`src/rtl/comm_pkg.sv`:
```
// Shared definitions for the serial receive path: FSM encodings, default word width, parity helper.
package comm_pkg;

    localparam int DEFAULT_WORD_W = 4;

    typedef enum logic [1:0] {
        ST_IDLE   = 2'd0,
        ST_SHIFT  = 2'd1,
        ST_PARITY = 2'd2
    } rx_state_e;

    // Even parity: returns the bit that makes the total count of ones even.
    function automatic logic even_parity(input logic [63:0] data);
        return ^data;
    endfunction

endpackage

```
`src/rtl/serial_word_rx_if.sv`:
```
// Handshake bundle between the serial source/word consumer and serial_word_rx.
// slave = receiver side, master = source/consumer side.
interface serial_word_rx_if #(
    parameter int WORD_W = comm_pkg::DEFAULT_WORD_W
);
    logic              ser_in;
    logic              ser_vld;
    logic              frame_start;
    logic [WORD_W-1:0] dout;
    logic              dout_vld;
    logic              dout_rdy;
    logic              frame_err;
    logic              ovr_err;
    logic              parity_err;
    logic              err_clr;

    modport master (
        output ser_in, ser_vld, frame_start, dout_rdy, err_clr,
        input  dout, dout_vld, frame_err, ovr_err, parity_err
    );

    modport slave (
        input  ser_in, ser_vld, frame_start, dout_rdy, err_clr,
        output dout, dout_vld, frame_err, ovr_err, parity_err
    );
endinterface

```
`src/rtl/serial_shift_reg.sv`:
```
// WORD_W-bit shift register with clear and load-enable; LSB_FIRST sets which end the first bit lands in.
// word_o is the next-state value so the caller can capture a word on the same edge its last bit is shifted in.
module serial_shift_reg #(
    parameter int WORD_W    = 4,
    parameter bit LSB_FIRST = 1'b1
) (
    input  logic              clk,
    input  logic              rst,
    input  logic              clr_i,
    input  logic              en_i,
    input  logic              bit_i,
    output logic [WORD_W-1:0] word_o
);
    logic [WORD_W-1:0] sr_q;
    logic [WORD_W-1:0] sr_d;
    logic [WORD_W-1:0] base;

    always_comb begin
        base = clr_i ? '0 : sr_q;
        sr_d = base;
        if (en_i) begin
            // After WORD_W shifts the first bit sits at [0] (LSB_FIRST) or [WORD_W-1].
            sr_d = LSB_FIRST ? {bit_i, base[WORD_W-1:1]} : {base[WORD_W-2:0], bit_i};
        end
    end

    always_ff @(posedge clk) begin
        if (rst) begin
            sr_q <= '0;
        end else begin
            sr_q <= sr_d;
        end
    end

    assign word_o = sr_d;
endmodule

```
`src/rtl/serial_word_rx.sv`:
```
// Serial-to-parallel receiver: frames WORD_W bits per frame_start, one-entry valid/ready output, sticky errors.
// Build option PARITY_CHECK_EN appends an even-parity bit to every frame and enables parity_err.
module serial_word_rx
    import comm_pkg::*;
#(
    parameter int WORD_W    = DEFAULT_WORD_W,
    parameter bit LSB_FIRST = 1'b1
) (
    input  logic             clk,
    input  logic             rst,
    serial_word_rx_if.slave  bus
);
    localparam int CNT_W = $clog2(WORD_W + 1);
    localparam logic [CNT_W-1:0] LAST_BIT = CNT_W'(WORD_W - 1);

    rx_state_e         state_q, state_d;
    logic [CNT_W-1:0]  cnt_q, cnt_d;
    logic [WORD_W-1:0] dout_q, dout_d;
    logic              dout_vld_q, dout_vld_d;
    logic              frame_err_q, frame_err_d;
    logic              ovr_err_q, ovr_err_d;

    logic              sr_clr;
    logic              sr_en;
    logic [WORD_W-1:0] sr_word;
    logic              complete;
    logic              frame_set;
    logic              ovr_set;
`ifdef PARITY_CHECK_EN
    logic              parity_err_q, parity_err_d;
    logic              parity_set;
`endif

    serial_shift_reg #(
        .WORD_W    (WORD_W),
        .LSB_FIRST (LSB_FIRST)
    ) u_shift (
        .clk    (clk),
        .rst    (rst),
        .clr_i  (sr_clr),
        .en_i   (sr_en),
        .bit_i  (bus.ser_in),
        .word_o (sr_word)
    );

    always_comb begin
        state_d   = state_q;
        cnt_d     = cnt_q;
        sr_clr    = 1'b0;
        sr_en     = 1'b0;
        complete  = 1'b0;
        frame_set = 1'b0;
`ifdef PARITY_CHECK_EN
        parity_set = 1'b0;
`endif
        case (state_q)
            ST_IDLE: begin
                if (bus.ser_vld && bus.frame_start) begin
                    state_d = ST_SHIFT;
                    cnt_d   = CNT_W'(1);
                    sr_clr  = 1'b1;
                    sr_en   = 1'b1;
                end
            end
            ST_SHIFT: begin
                if (bus.ser_vld) begin
                    sr_en = 1'b1;
                    if (bus.frame_start) begin
                        frame_set = 1'b1;
                        sr_clr    = 1'b1;
                        cnt_d     = CNT_W'(1);
                    end else if (cnt_q == LAST_BIT) begin
`ifdef PARITY_CHECK_EN
                        state_d = ST_PARITY;
                        cnt_d   = CNT_W'(WORD_W);
`else
                        state_d  = ST_IDLE;
                        cnt_d    = '0;
                        complete = 1'b1;
`endif
                    end else begin
                        cnt_d = cnt_q + CNT_W'(1);
                    end
                end
            end
`ifdef PARITY_CHECK_EN
            ST_PARITY: begin
                // Shift register is not enabled here, so sr_word is the held data word.
                if (bus.ser_vld) begin
                    if (bus.frame_start) begin
                        frame_set = 1'b1;
                        state_d   = ST_SHIFT;
                        cnt_d     = CNT_W'(1);
                        sr_clr    = 1'b1;
                        sr_en     = 1'b1;
                    end else begin
                        state_d = ST_IDLE;
                        cnt_d   = '0;
                        if (even_parity(64'(sr_word)) == bus.ser_in) begin
                            complete = 1'b1;
                        end else begin
                            parity_set = 1'b1;
                        end
                    end
                end
            end
`endif
            default: begin
                state_d = ST_IDLE;
                cnt_d   = '0;
            end
        endcase
    end

    always_comb begin
        dout_d     = dout_q;
        dout_vld_d = dout_vld_q;
        ovr_set    = 1'b0;
        if (complete) begin
            // A word may replace one being accepted in the same cycle.
            if (!dout_vld_q || bus.dout_rdy) begin
                dout_d     = sr_word;
                dout_vld_d = 1'b1;
            end else begin
                ovr_set = 1'b1;
            end
        end else if (bus.dout_rdy) begin
            dout_vld_d = 1'b0;
        end
        // A new error in the clearing cycle wins over err_clr.
        frame_err_d = (frame_err_q && !bus.err_clr) || frame_set;
        ovr_err_d   = (ovr_err_q && !bus.err_clr) || ovr_set;
`ifdef PARITY_CHECK_EN
        parity_err_d = (parity_err_q && !bus.err_clr) || parity_set;
`endif
    end

    always_ff @(posedge clk) begin
        if (rst) begin
            state_q     <= ST_IDLE;
            cnt_q       <= '0;
            dout_q      <= '0;
            dout_vld_q  <= 1'b0;
            frame_err_q <= 1'b0;
            ovr_err_q   <= 1'b0;
        end else begin
            state_q     <= state_d;
            cnt_q       <= cnt_d;
            dout_q      <= dout_d;
            dout_vld_q  <= dout_vld_d;
            frame_err_q <= frame_err_d;
            ovr_err_q   <= ovr_err_d;
        end
    end

`ifdef PARITY_CHECK_EN
    always_ff @(posedge clk) begin
        if (rst) begin
            parity_err_q <= 1'b0;
        end else begin
            parity_err_q <= parity_err_d;
        end
    end
    assign bus.parity_err = parity_err_q;
`else
    assign bus.parity_err = 1'b0;
`endif

    assign bus.dout      = dout_q;
    assign bus.dout_vld  = dout_vld_q;
    assign bus.frame_err = frame_err_q;
    assign bus.ovr_err   = ovr_err_q;
endmodule
```
`src/flat_wrapper.sv`:
```
// flat-port wrapper written by rule: the top's interface ports become plain ports
module serial_word_rx_flat import comm_pkg::*;
#(
    parameter int WORD_W    = DEFAULT_WORD_W,
    parameter bit LSB_FIRST = 1'b1
)
  (clk, rst, bus_ser_in, bus_ser_vld, bus_frame_start, bus_dout_rdy, bus_err_clr, bus_dout, bus_dout_vld, bus_frame_err, bus_ovr_err, bus_parity_err);
  serial_word_rx_if #(.WORD_W(WORD_W)) bus_i ();
  input  logic clk;
  input  logic rst;
  input wire logic [$bits(bus_i.ser_in)-1:0] bus_ser_in;
  input wire logic [$bits(bus_i.ser_vld)-1:0] bus_ser_vld;
  input wire logic [$bits(bus_i.frame_start)-1:0] bus_frame_start;
  input wire logic [$bits(bus_i.dout_rdy)-1:0] bus_dout_rdy;
  input wire logic [$bits(bus_i.err_clr)-1:0] bus_err_clr;
  output wire logic [$bits(bus_i.dout)-1:0] bus_dout;
  output wire logic [$bits(bus_i.dout_vld)-1:0] bus_dout_vld;
  output wire logic [$bits(bus_i.frame_err)-1:0] bus_frame_err;
  output wire logic [$bits(bus_i.ovr_err)-1:0] bus_ovr_err;
  output wire logic [$bits(bus_i.parity_err)-1:0] bus_parity_err;
  assign bus_i.ser_in = bus_ser_in;
  assign bus_i.ser_vld = bus_ser_vld;
  assign bus_i.frame_start = bus_frame_start;
  assign bus_i.dout_rdy = bus_dout_rdy;
  assign bus_i.err_clr = bus_err_clr;
  assign bus_dout = bus_i.dout;
  assign bus_dout_vld = bus_i.dout_vld;
  assign bus_frame_err = bus_i.frame_err;
  assign bus_ovr_err = bus_i.ovr_err;
  assign bus_parity_err = bus_i.parity_err;
  serial_word_rx #(.WORD_W(WORD_W), .LSB_FIRST(LSB_FIRST)) u_core (.clk(clk), .rst(rst), .bus(bus_i));
endmodule
```
`config.mk`:
```
export PLATFORM = ihp-sg13g2
export DESIGN_NAME = serial_word_rx_flat
export DESIGN_NICKNAME = d
export VERILOG_FILES = /design/src/rtl/comm_pkg.sv /design/src/rtl/serial_word_rx_if.sv /design/src/rtl/serial_shift_reg.sv /design/src/rtl/serial_word_rx.sv /design/src/flat_wrapper.sv
export SDC_FILE = /design/constraint.sdc
export NUM_CORES = 1
export LEC_CHECK = 0
export BUFFER_PORTS_ARGS = -buffer_cell sg13g2_buf_4
export CAP_MARGIN = 25
export CORE_AREA = 20 20 83 86
export CTS_BUF_LIST = sg13g2_buf_4
export DETAILED_ROUTE_END_ITERATION = 10
export DIE_AREA = 0 0 103 106
export PLACE_DENSITY = 0.61
export SYNTH_ARGS = -nofsm -noshare
export SYNTH_HDL_FRONTEND = slang
export SYNTH_SLANG_ARGS = --single-unit
```
`constraint.sdc`:
```
create_clock -name clk -period 1 [get_ports clk]
set_input_delay 0 -clock clk [delete_from_list [all_inputs] [get_ports clk]]
set_output_delay 0 -clock clk [all_outputs]
set_load 0.005 [all_outputs]
```
`ihp-sg13g2_excerpts/config.mk`:
```
# Some lines of ihp-sg13g2/config.mk
# The design's config.mk overrides what is set with ?=.
export DONT_USE_CELLS += \
sg13g2_lgcp_1 \
sg13g2_sighold \
sg13g2_slgcp_1 \
sg13g2_dfrbp_2
export IO_PLACER_V ?= Metal2
export IO_PLACER_H ?= Metal3
export CORE_MARGIN ?= 17.5
export PLACE_DENSITY ?= 0.65
export MIN_ROUTING_LAYER    ?= Metal2
export MAX_ROUTING_LAYER    ?= Metal5
```
`ihp-sg13g2_excerpts/tech.lef`:
```
# Some lines of ihp-sg13g2/lef/sg13g2_tech.lef
LAYER Metal1
  TYPE ROUTING ;
  DIRECTION HORIZONTAL ;
  PITCH 0.42 ;
  WIDTH 0.16 ;
END Metal1
LAYER Metal2
  TYPE ROUTING ;
  DIRECTION VERTICAL ;
  PITCH 0.48 ;
  WIDTH 0.20 ;
END Metal2
LAYER Metal3
  TYPE ROUTING ;
  DIRECTION HORIZONTAL ;
  PITCH 0.42 ;
  WIDTH 0.20 ;
END Metal3
LAYER Metal4
  TYPE ROUTING ;
  DIRECTION VERTICAL ;
  PITCH 0.48 ;
  WIDTH 0.20 ;
END Metal4
LAYER Metal5
  TYPE ROUTING ;
  DIRECTION HORIZONTAL ;
  PITCH 0.42 ;
  WIDTH 0.20 ;
END Metal5
# Some lines of ihp-sg13g2/lef/sg13g2_stdcell.lef
SITE CoreSite
  CLASS CORE ;
  SIZE 0.48 BY 3.78 ;
END CoreSite
```
`ihp-sg13g2_excerpts/setRC.tcl`:
```
# Some lines of ihp-sg13g2/setRC.tcl
# Resistance in kohm and capacitance in pF, per um of wire. Final timing uses extracted values instead.
set_layer_rc -layer Metal2 -resistance 2.53519E-03 -capacitance 1.69121E-04
set_layer_rc -layer Metal3 -resistance 1.54329E-03 -capacitance 1.82832E-04
set_layer_rc -layer Metal4 -resistance 6.31424E-04 -capacitance 1.66454E-04
set_layer_rc -layer Metal5 -resistance 6.84051E-04 -capacitance 8.57431E-05
set_wire_rc -signal -resistance 2.07259E-03 -capacitance 1.73072E-04
set_wire_rc -clock -resistance 2.48603E-03 -capacitance 1.44812E-04
```
`ihp-sg13g2_excerpts/cells.lib`:
```
/* Excerpt of the cell library that the flow read, with its values unchanged. Cells: for some kinds
   of gate, the type with the most instances after synthesis of the first run. It also covers part
   of the worst setup path after layout of the first run. Some of that path's arcs have their delay
   table, with only the index points near the path's slews and loads. Everything else is left out.
   */
/* ihp-sg13g2/lib/sg13g2_stdcell_typ_1p20V_25C.lib */
library (sg13g2_stdcell_typ_1p20V_25C) {
  delay_model : table_lookup;
  capacitive_load_unit (1,pf);
  leakage_power_unit : "1pW";
  time_unit : "1ns";
  voltage_unit : "1V";
  input_threshold_pct_fall : 50;
  input_threshold_pct_rise : 50;
  nom_temperature : 25;
  nom_voltage : 1.2;
  output_threshold_pct_fall : 50;
  output_threshold_pct_rise : 50;
  slew_lower_threshold_pct_fall : 20;
  slew_lower_threshold_pct_rise : 20;
  slew_upper_threshold_pct_fall : 80;
  slew_upper_threshold_pct_rise : 80;
  operating_conditions (sg13g2_stdcell_typ_1p20V_25C) {
    process : 1;
    temperature : 25;
    voltage : 1.2;
  }
  lu_table_template (TIMING_DELAY_7x7ds1) {
    variable_1 : input_net_transition;
    variable_2 : total_output_net_capacitance;
  }
  cell (sg13g2_buf_2) {
    area : 9.072;
    pin (X) {
      direction : "output";
      function : "A";
      max_capacitance : 0.6;
      timing () {
        related_pin : "A";
        timing_sense : positive_unate;
        timing_type : combinational;
        cell_rise (TIMING_DELAY_7x7ds1) {
          index_1 ("0.0966, 0.174, 0.3294");
          index_2 ("0.001, 0.0468, 0.078");
          values ( \
            "0.0935084, 0.164723, 0.20844", \
            "0.117733, 0.190429, 0.234213", \
            "0.152792, 0.229717, 0.272788" \
          );
        }
      }
    }
    pin (A) {
      direction : "input";
      capacitance : 0.00261926;
    }
  }
  cell (sg13g2_dfrbpq_1) {
    area : 48.9888;
    cell_leakage_power : 510.516;
    pin (Q) {
      direction : "output";
      function : "IQ";
      max_capacitance : 0.3;
      timing () {
        related_pin : "CLK";
        timing_sense : non_unate;
        timing_type : rising_edge;
        cell_rise (TIMING_DELAY_7x7ds1) {
          index_1 ("0.0186, 0.0966");
          index_2 ("0.001, 0.0234, 0.039");
          values ( \
            "0.156312, 0.221556, 0.264872", \
            "0.193883, 0.259702, 0.303134" \
          );
        }
      }
    }
    pin (CLK) {
      direction : "input";
      capacitance : 0.00276968;
    }
    pin (D) {
      direction : "input";
      capacitance : 0.00141962;
    }
    pin (RESET_B) {
      direction : "input";
      capacitance : 0.00508666;
    }
    ff (IQ,IQN) {
      clear : "RESET_B'";
      clocked_on : "CLK";
      next_state : "D";
    }
  }
  cell (sg13g2_nand2_1) {
    area : 7.2576;
    pin (Y) {
      direction : "output";
      function : "!(A*B)";
      max_capacitance : 0.3;
      timing () {
        related_pin : "B";
        timing_sense : negative_unate;
        timing_type : combinational;
        cell_fall (TIMING_DELAY_7x7ds1) {
          index_1 ("0.0186, 0.0966");
          index_2 ("0.001, 0.0234, 0.039");
          values ( \
            "0.0350609, 0.128175, 0.191859", \
            "0.0596944, 0.16506, 0.229528" \
          );
        }
      }
    }
    pin (A) {
      direction : "input";
      capacitance : 0.00288593;
    }
    pin (B) {
      direction : "input";
      capacitance : 0.00297812;
    }
  }
  cell (sg13g2_nor2_1) {
    area : 7.2576;
    cell_leakage_power : 82.9235;
    pin (Y) {
      direction : "output";
      function : "!(A+B)";
      max_capacitance : 0.3;
    }
    pin (A) {
      direction : "input";
      capacitance : 0.00304068;
    }
    pin (B) {
      direction : "input";
      capacitance : 0.00291906;
    }
  }
  cell (sg13g2_nor2b_1) {
    area : 9.072;
    pin (Y) {
      direction : "output";
      function : "!(A+!B_N)";
      max_capacitance : 0.3;
      timing () {
        related_pin : "B_N";
        timing_sense : positive_unate;
        timing_type : combinational;
        cell_rise (TIMING_DELAY_7x7ds1) {
          index_1 ("0.0186, 0.0966, 0.174");
          index_2 ("0.001, 0.0234");
          values ( \
            "0.0718906, 0.203199", \
            "0.105429, 0.236985", \
            "0.126989, 0.258726" \
          );
        }
      }
    }
    pin (A) {
      direction : "input";
      capacitance : 0.00292348;
    }
    pin (B_N) {
      direction : "input";
      capacitance : 0.00226593;
    }
  }
  cell (sg13g2_o21ai_1) {
    area : 9.072;
    cell_leakage_power : 126.64;
    pin (Y) {
      direction : "output";
      function : "!((A1+A2)*B1)";
      max_capacitance : 0.3;
    }
    pin (A1) {
      direction : "input";
      capacitance : 0.00337155;
    }
    pin (A2) {
      direction : "input";
      capacitance : 0.0033406;
    }
    pin (B1) {
      direction : "input";
      capacitance : 0.00320963;
    }
  }
}
```
# Cells and area after synthesis of the first run, for the excerpt's cell types
# cell n area_um2
set synth_cells_by_type {}
lappend synth_cells_by_type {dfrbpq_1 15 734.8}
lappend synth_cells_by_type {nor2_1 10 72.6}
lappend synth_cells_by_type {o21ai_1 7 63.5}
lappend synth_cells_by_type {nor2b_1 5 45.4}
lappend synth_cells_by_type {nand2_1 3 21.8}
lappend synth_cells_by_type {buf_2 1 9.1}
lappend synth_cells_by_type {{types not in the excerpt (16)} 37 375.5}
lappend synth_cells_by_type {{all cells} 78 1322.7}

# Worst setup path after layout of the first run, arc by arc
# Loads are pin plus wire capacitance. Wire resistance can move a delay away from a plain table lookup.
dict set report layout_path_start {
  path_type {reg-to-reg}
  launch_clock_arrival_ns 0.1809
}
# cell arc edge_in_out input_wire_delay_ns in_slew_ns fanout output_load_pF cell_delay_ns t_out_ns
set layout_path_arcs {}
lappend layout_path_arcs {dfrbpq_1 {CLK to Q} {rise to rise} 0.0000 0.0358 4 0.0165 0.2097 0.3906}
lappend layout_path_arcs {nand2_1 {B to Y} {rise to fall} 0.0002 0.0750 3 0.0147 0.1151 0.5059}
lappend layout_path_arcs {nor4_2 {C to Y} {fall to rise} 0.0001 0.0986 1 0.0049 0.1393 0.6453}
lappend layout_path_arcs {buf_2 {A to X} {rise to rise} 0.0000 0.1083 8 0.0319 0.1449 0.7902}
lappend layout_path_arcs {nor2b_1 {B_N to Y} {rise to rise} 0.0007 0.0756 1 0.0048 0.1185 0.9095}
lappend layout_path_arcs {nor3_1 {C to Y} {rise to fall} 0.0000 0.0675 1 0.0035 0.0457 0.9552}
dict set report layout_path_end {
  arrival_time_ns 0.9553
  required_ns 1.0684
  setup_slack_ns 0.1131
}

==> key figures, run 1 <==
Run status
  • Outcome: finished clean

Global routing
  • First-pass GRT wire length: 3.69 mm
  • Vias in the first global route: 614
  • Metal3 Use GR: 5.00%
  • Pin count of the biggest net entering global routing: 9
  • Top Usage Layer GRT: Metal2
  • Total gr overflow: 0
  • GR Layer Usage Metal4: 0%
  • Initial antenna violation count: 0
  • Gr usage total: 3.23%
  • GR Util Metal2: 8.41%

Worst hold path
  • Worst hold-check path type: in2reg
  • Hold path start: bus_frame_start
  • Hold depth: 3
  • Hold path endpoint: u_core.bus.frame_err

Power
  • Psw: 180 uW
  • Combinational share of power: 5.0%
  • Internal power: 1.04 mW
  • Clock power share: 27.0%
  • Sw Share: around 15%
  • P_leak: 137 nW
  • Register share of total power: 68.0%
  • Power Dens Cells: 720 nW/um2
  • Max VDD drop: 3050 uV

Synthesis
  • Avg Inst Size Synth: 17.0 um2
  • Mux contribution to synthesized area: under 10%
  • Simple-Gate Fraction of Synth Area: 25.9%
  • FF+latch count, synth: 15
  • Synthesized cell area: between 1000 and 1500 um2
  • Register area share after synthesis: between 50 and 60%
  • YS warnings: 1
  • Post-synthesis xor/xnor area fraction: 0%
  • Post-Syn Instances: 78
  • Area contributors post-synth: dfrbpq_1 (56%), nor2_1 (5.5%), o21ai_1 (4.8%)
  • Yosys top cell area share: 55.6%
  • Number of library cell types mapped by synthesis: 22
  • Primary FF master, synth: dfrbpq_1
  • Synth cell count leaders: dfrbpq_1 (15), nor2_1 (10), o21ai_1 (7)
  • Area leader, netlist: dfrbpq_1
  • Top-count cell post-synth: dfrbpq_1
  • Main combinational cell family by area after synthesis: simple AND/OR/NAND/NOR gates
  • Compound-Gate Fraction of Synth Area: 10.7%

Timing
  • Final worst setup slack: 0.113 ns
  • Fin. Hold Viols: 0
  • RSZ-0062 raised after global routing: false
  • Crit path time final: ~0.89 ns
  • Fin crit share: around nine tenths
  • Max-fanout violation count: 0
  • Fmax: between 1000 and 1500 MHz
  • Max Slew Vio Count: 0
  • Slew headroom: 91.3%
  • Setup TNS: 0 ns
  • Worst Skew: 0.00203 ns
  • Final setup violation count: 0
  • Slew at the pin with the worst max-slew slack: about 0.22 ns

Worst setup path
  • Crit-path slowest cell: dfrbpq_1
  • R2r endpoint: u_core.bus.dout[1]
  • Flop2flop setup slack: 0.11 ns
  • CP arrival: 0.96 ns
  • CP startpoint kind: register
  • CP Class: reg2reg
  • Req. time, crit path: ~1.1 ns
  • Family with the most delay on the worst path: simple AND/OR/NAND/NOR gates
  • Max Fanout on Critical Path: 8
  • Critical Path End Type: register
  • Crit-path cells: nand2_1 -> nor4_2 -> buf_2 -> nor2b_1 -> nor3_1
  • Crit-path max cell delay: between 0.2 and 0.25 ns
  • Reg2Reg Depth: 5
  • RR Startpoint: u_core.state_q[0]
  • Crit path buffers/inverters: 1

Finish
  • Final core utilization: 44.8%
  • FILL cells: 233
  • Area grow syn2layout: 27.8%
  • Antenna Cells: 0
  • Final std cells w/o fill: 112
  • Final instance area: 1690 um2
  • NumNets Final: 120
  • Share of cells above drive strength 1: 20.5%

CTS
  • CTS buffer count: 5
  • CTS sink count: 15
  • Clock root buffer: buf_4
  • Skew-Pair Late Insertion Delay: roughly 0.18 ns
  • Worst-path clk slew: 0.04 ns
  • Max H-tree Level: 2
  • CTS tree: built
  • Clk buf depth: 2

Floorplanning
  • Initial core utilization: 35.0%
  • Core Rows: 16
  • N_taps: 0
  • Core Area: 3770 um2
  • DIE HEIGHT: about 110 um
  • Die width: 103 um
  • # IOs: 15
  • Die Footprint: 10900 um2

Placed design
  • HPWL Detailed: 1.72 mm
  • DP Area: 1590 um2
  • Gp weighted congestion: roughly 0.47
  • Post-Place Setup Slack: 0.0378 ns
  • Port bufs: 13
  • Placed cells: 104

Detailed routing
  • Vias: 563
  • Vias/cell: 5.03
  • Residual DRC: 0
  • Initial drt markers: 30
  • Per-cell routed wire length: 19.8 um
  • 1st-pass router iterations: 4
  • Antenna Nets Post-Route: 0
  • Final WL: 2.22 mm

Job
  • Number of max-cap violations: 0
==> worst register-to-register path, delay by kind of cell (launching register included) <==
family	cells	stage delay (ns)
flops	1	0.21
buf+inv	1	0.14
simple gates	4	0.43
==> layer usage <==
metal	share of wire [%]	routed length [um]
Metal3	45	1000
Metal2	54	1210
Metal5	0	0
Metal4	0.45	10
==> area by class of cell <==
type                       instances  area [um2]  share of cell area (%)
clock buffer                       5        72.6                    4.29
clock inverter                     1        5.44                   0.322
inverter                           4        21.8                    1.29
multi-input combinational         53         504                    29.8
sequential                        15         735                    43.5
tie                               16         116                    6.87
timing repair buffer              18         236                    13.9
==> what timing repair did <==
action,CTS,global route
hold buffers,1,0
gates resized for setup,0,0
hold endpoints to repair,4,0
endpoints found under the setup margin,0,4
setup buffers,0,1
==> flip-flops by register name, summed over array words and instances (netlist names) <==
register	cells
u_core.u_shift.sr_q	4
u_core.bus.dout_vld	1
u_core.cnt_q	3
u_core.bus.ovr_err	1
u_core.bus.dout	4
u_core.bus.frame_err	1
u_core.state_q	1
==> cells in the final DEF, fill, tap and decap left out, drive strengths merged <==
cell type and n:
a22oi 1, o21ai 7, mux2 1, buf 22, nand3 4, and2 1
a21o 1, a21oi 6, nand2 3, nor2b 5, dfrbpq 15, inv 5
nor3 5, tiehi 15, nor2 10, nand2b 6, and3 2, tielo 1
nor4 1, dlygate4sd3 1
==> worst max path at each step <==
| stage | start | endpoint | slack, ns | depth (start not counted) |
|---|---|---|---|---|
| after CTS | u_core.state_q[0] | u_core.bus.dout[0] | 0.02 | 4 |
| after floorplan | u_core.cnt_q[0] | u_core.bus.dout[0] | 0.16 | 4 |
| after global routing | u_core.state_q[0] | u_core.bus.dout[1] | 0.02 | 5 |
| after detailed placement | u_core.state_q[0] | u_core.bus.dout[1] | 0.04 | 4 |
| final | u_core.state_q[0] | u_core.bus.dout[1] | 0.11 | 5 |
| after global placement | u_core.state_q[0] | u_core.bus.dout[1] | 0.07 | 4 |
==> power groups by stage <==
stage	registers, mW	clock network, mW	logic, mW
floorplan	0.834	0	0.0398
global placement	0.835	0	0.0573
detailed placement	0.836	0	0.0575
CTS	0.827	0.344	0.0602
global route	0.826	0.372	0.0685
finish	0.827	0.329	0.0612
==> kinds of logic (layout without fill, tap and decap cells) <==
| family | count (synthesis) | after routing |
|---|---|---|
| flip-flops | 15 | 15 |
| AND/OR/NAND/NOR | 37 | 37 |
| buffers and inverters | 8 | 28 |
| other | 2 | 16 |
| multiplexers | 1 | 1 |
| AO/OA/AOI/OAI | 15 | 15 |
==> stage by stage <==
stage,power (mW),hold WS [ns]
floorplan,0.873,0.0587
global placement,0.892,0.160
detailed placement,0.893,0.161
CTS,1.23,0.0239
global route,1.27,0.0272
finish,1.22,0.0271
Note: power is estimated with default switching activity, not from simulation.
==> inputs of run 2 (changes only) <==
Settings changed: HOLD_SLACK_MARGIN set to 0.03.
==> key figures, run 2 (synthesized netlist as in run 1, its figures left out) <==
Worst hold path
  • Hold depth: 4
  • Worst hold-check path type: in2reg

Worst setup path
  • CP arrival: roughly 0.96 ns
  • R2r endpoint: u_core.bus.dout[1]
  • Crit-path slowest cell: dfrbpq_1
  • Max Fanout on Critical Path: 8
  • Critical Path End: u_core.bus.dout[1]
  • Crit-path max cell delay: around 0.21 ns
  • CP Class: reg2reg
  • CP startpoint kind: register
  • Flop2flop setup slack: 0.11 ns
  • Family with the most delay on the worst path: simple AND/OR/NAND/NOR gates
  • Crit-path cells: nand2_1 -> nor4_2 -> buf_2 -> nor2b_1 -> nor3_1
  • Crit path buffers/inverters: 1
  • Worst setup path startpoint: u_core.state_q[0]
  • Req. time, crit path: roughly 1.1 ns
  • Reg2Reg Depth: 5
  • RR Startpoint: u_core.state_q[0]
  • Critical path depth: 5
  • Critical Path End Type: register

Power
  • Power Dens Cells: 714 nW/um2
  • P_leak: 136 nW
  • Max VDD drop: slightly above 3000 uV

Finish
  • NumNets Final: 121
  • Final std cells w/o fill: roughly 110
  • Share of cells above drive strength 1: 20.4%
  • Most common cell after layout, fill and taps aside: buf_4
  • Final core utilization: a little under half
  • Area grow syn2layout: 29.1%
  • Commonest non-fill, non-tap cells in the layout: buf_4 (18), dfrbpq_1 (15), tiehi (15), nor2_1 (10), o21ai_1 (7)
  • Antenna Cells: 0

Timing
  • Crit path time final: between 0.8 and 0.9 ns
  • Fmax: between 1000 and 1500 MHz
  • Fin crit share: 88.7%
  • RSZ-0062 raised after global routing: false
  • Worst Skew: roughly 0.0023 ns
  • Max Slew Vio Count: 0
  • Slew at the pin with the worst max-slew slack: 0.218 ns
  • Final setup violation count: 0
  • Max-fanout violation count: 0
  • Setup TNS: 0 ns
  • Slew headroom: 91.3%
  • Fin. Hold Viols: 0

Detailed routing
  • Vias: 575
  • Residual DRC: 0
  • Per-cell routed wire length: 19.6 um
  • Initial drt markers: 19
  • Vias/cell: 5.09
  • Final WL: 2.21 mm
  • Antenna Nets Post-Route: 0
  • 1st-pass router iterations: 4

Global routing
  • First-pass GRT wire length: 3.70 mm
  • Initial antenna violation count: 0
  • Gr usage total: 3.24%
  • Vias in the first global route: just over 600
  • Total gr overflow: 0
  • Pin count of the biggest net entering global routing: 9

CTS
  • Clk buf depth: 2
  • Skew-Pair Late Insertion Delay: 0.18 ns
  • CTS resizes: 0
  • Clock root buffer: buf_4
  • Worst-path clk slew: 0.04 ns
  • CTS tree: built
  • CTS buffer count: 5
  • Max H-tree Level: 2
  • CTS sink count: 15

Floorplanning
  • N_taps: 0
  • Initial core utilization: 35.0%
  • DIE HEIGHT: 106 um
  • Core Area: 3770 um2
  • Die Footprint: 10900 um2
  • # IOs: 15
  • Core Rows: 16
  • Die width: about 100 um

Placed design
  • Gp weighted congestion: roughly 0.47
  • Port bufs: 13
  • HPWL Detailed: between 1.5 and 2 mm
  • Placed cells: 104

Job
  • Number of max-cap violations: 0

Run status
  • Outcome: finished clean
[run 2: cell count changes in the layout (fill, tap and decap cells not counted), sizes merged]
| cell | before | now |
|---|---|---|
| dlygate4sd3 | 1 | 2 |
[run 2: worst min-delay path: cells and delay by family]
family / cells / cell delay [ns]
AO/OA/AOI/OAI: 1 / 0.05
buffers and inverters: 2 / 0.10
AND/OR/NAND/NOR: 1 / 0.04
[run 2: where the power goes]
group | internal (mW) | total (mW) | switching (mW)
clock network | 0.186 | 0.329 | 0.143
registers | 0.822 | 0.827 | 0.00465
logic | 0.0311 | 0.0634 | 0.0322
[run 2: per-stage QoR]
| step | area (um2) | setup WS [ns] | hold WS [ns] | power, mW |
|---|---|---|---|---|
| 2_1_floorplan | 1420 | 0.159 | 0.0587 | 0.873 |
| 3_3_place_gp | 1590 | 0.0656 | 0.160 | 0.892 |
| 3_5_place_dp | 1590 | 0.0378 | 0.161 | 0.893 |
| 4_1_cts | 1700 | 0.0211 | 0.0372 | 1.23 |
| 5_1_grt | 1710 | 0.0195 | 0.0503 | 1.27 |
| 6_report | 1710 | 0.113 | 0.0414 | 1.22 |
[run 2: cell type report]
cell class | count | area, um2
fillers | 233 | 2070
flip-flops and latches | 15 | 735
multi-input cells | 53 | 504
repair buffers | 19 | 252
tie cells | 16 | 116
clock buffers | 5 | 72.6
inverters | 4 | 21.8
clock inverters | 1 | 5.44
[run 2: how the worst min path moves through the flow]
stage                     slack, ns              endpoint         from
after detailed placement       0.16       u_core.cnt_q[1]          rst
after global placement         0.16       u_core.cnt_q[1]          rst
final                          0.04  u_core.bus.frame_err  bus_err_clr
after CTS                      0.04  u_core.bus.frame_err  bus_err_clr
after floorplan                0.06       u_core.cnt_q[0]          rst
after global routing           0.05  u_core.bus.frame_err  bus_err_clr
[run 2: per-layer routing]
layer   vias up  track usage [%]  wire (um)
Metal5        -                0          0
Metal3        9             5.04       1010
Metal4        0                0         25
Metal1      326                -          -
Metal2      240             8.41       1180
[run 2: timing repair]
| action | in CTS | in global routing |
|---|---|---|
| hold buffers | 2 | 0 |
| endpoints found under the setup margin | 0 | 4 |
| setup buffers | 0 | 1 |
| hold endpoints to repair | 6 | 0 |
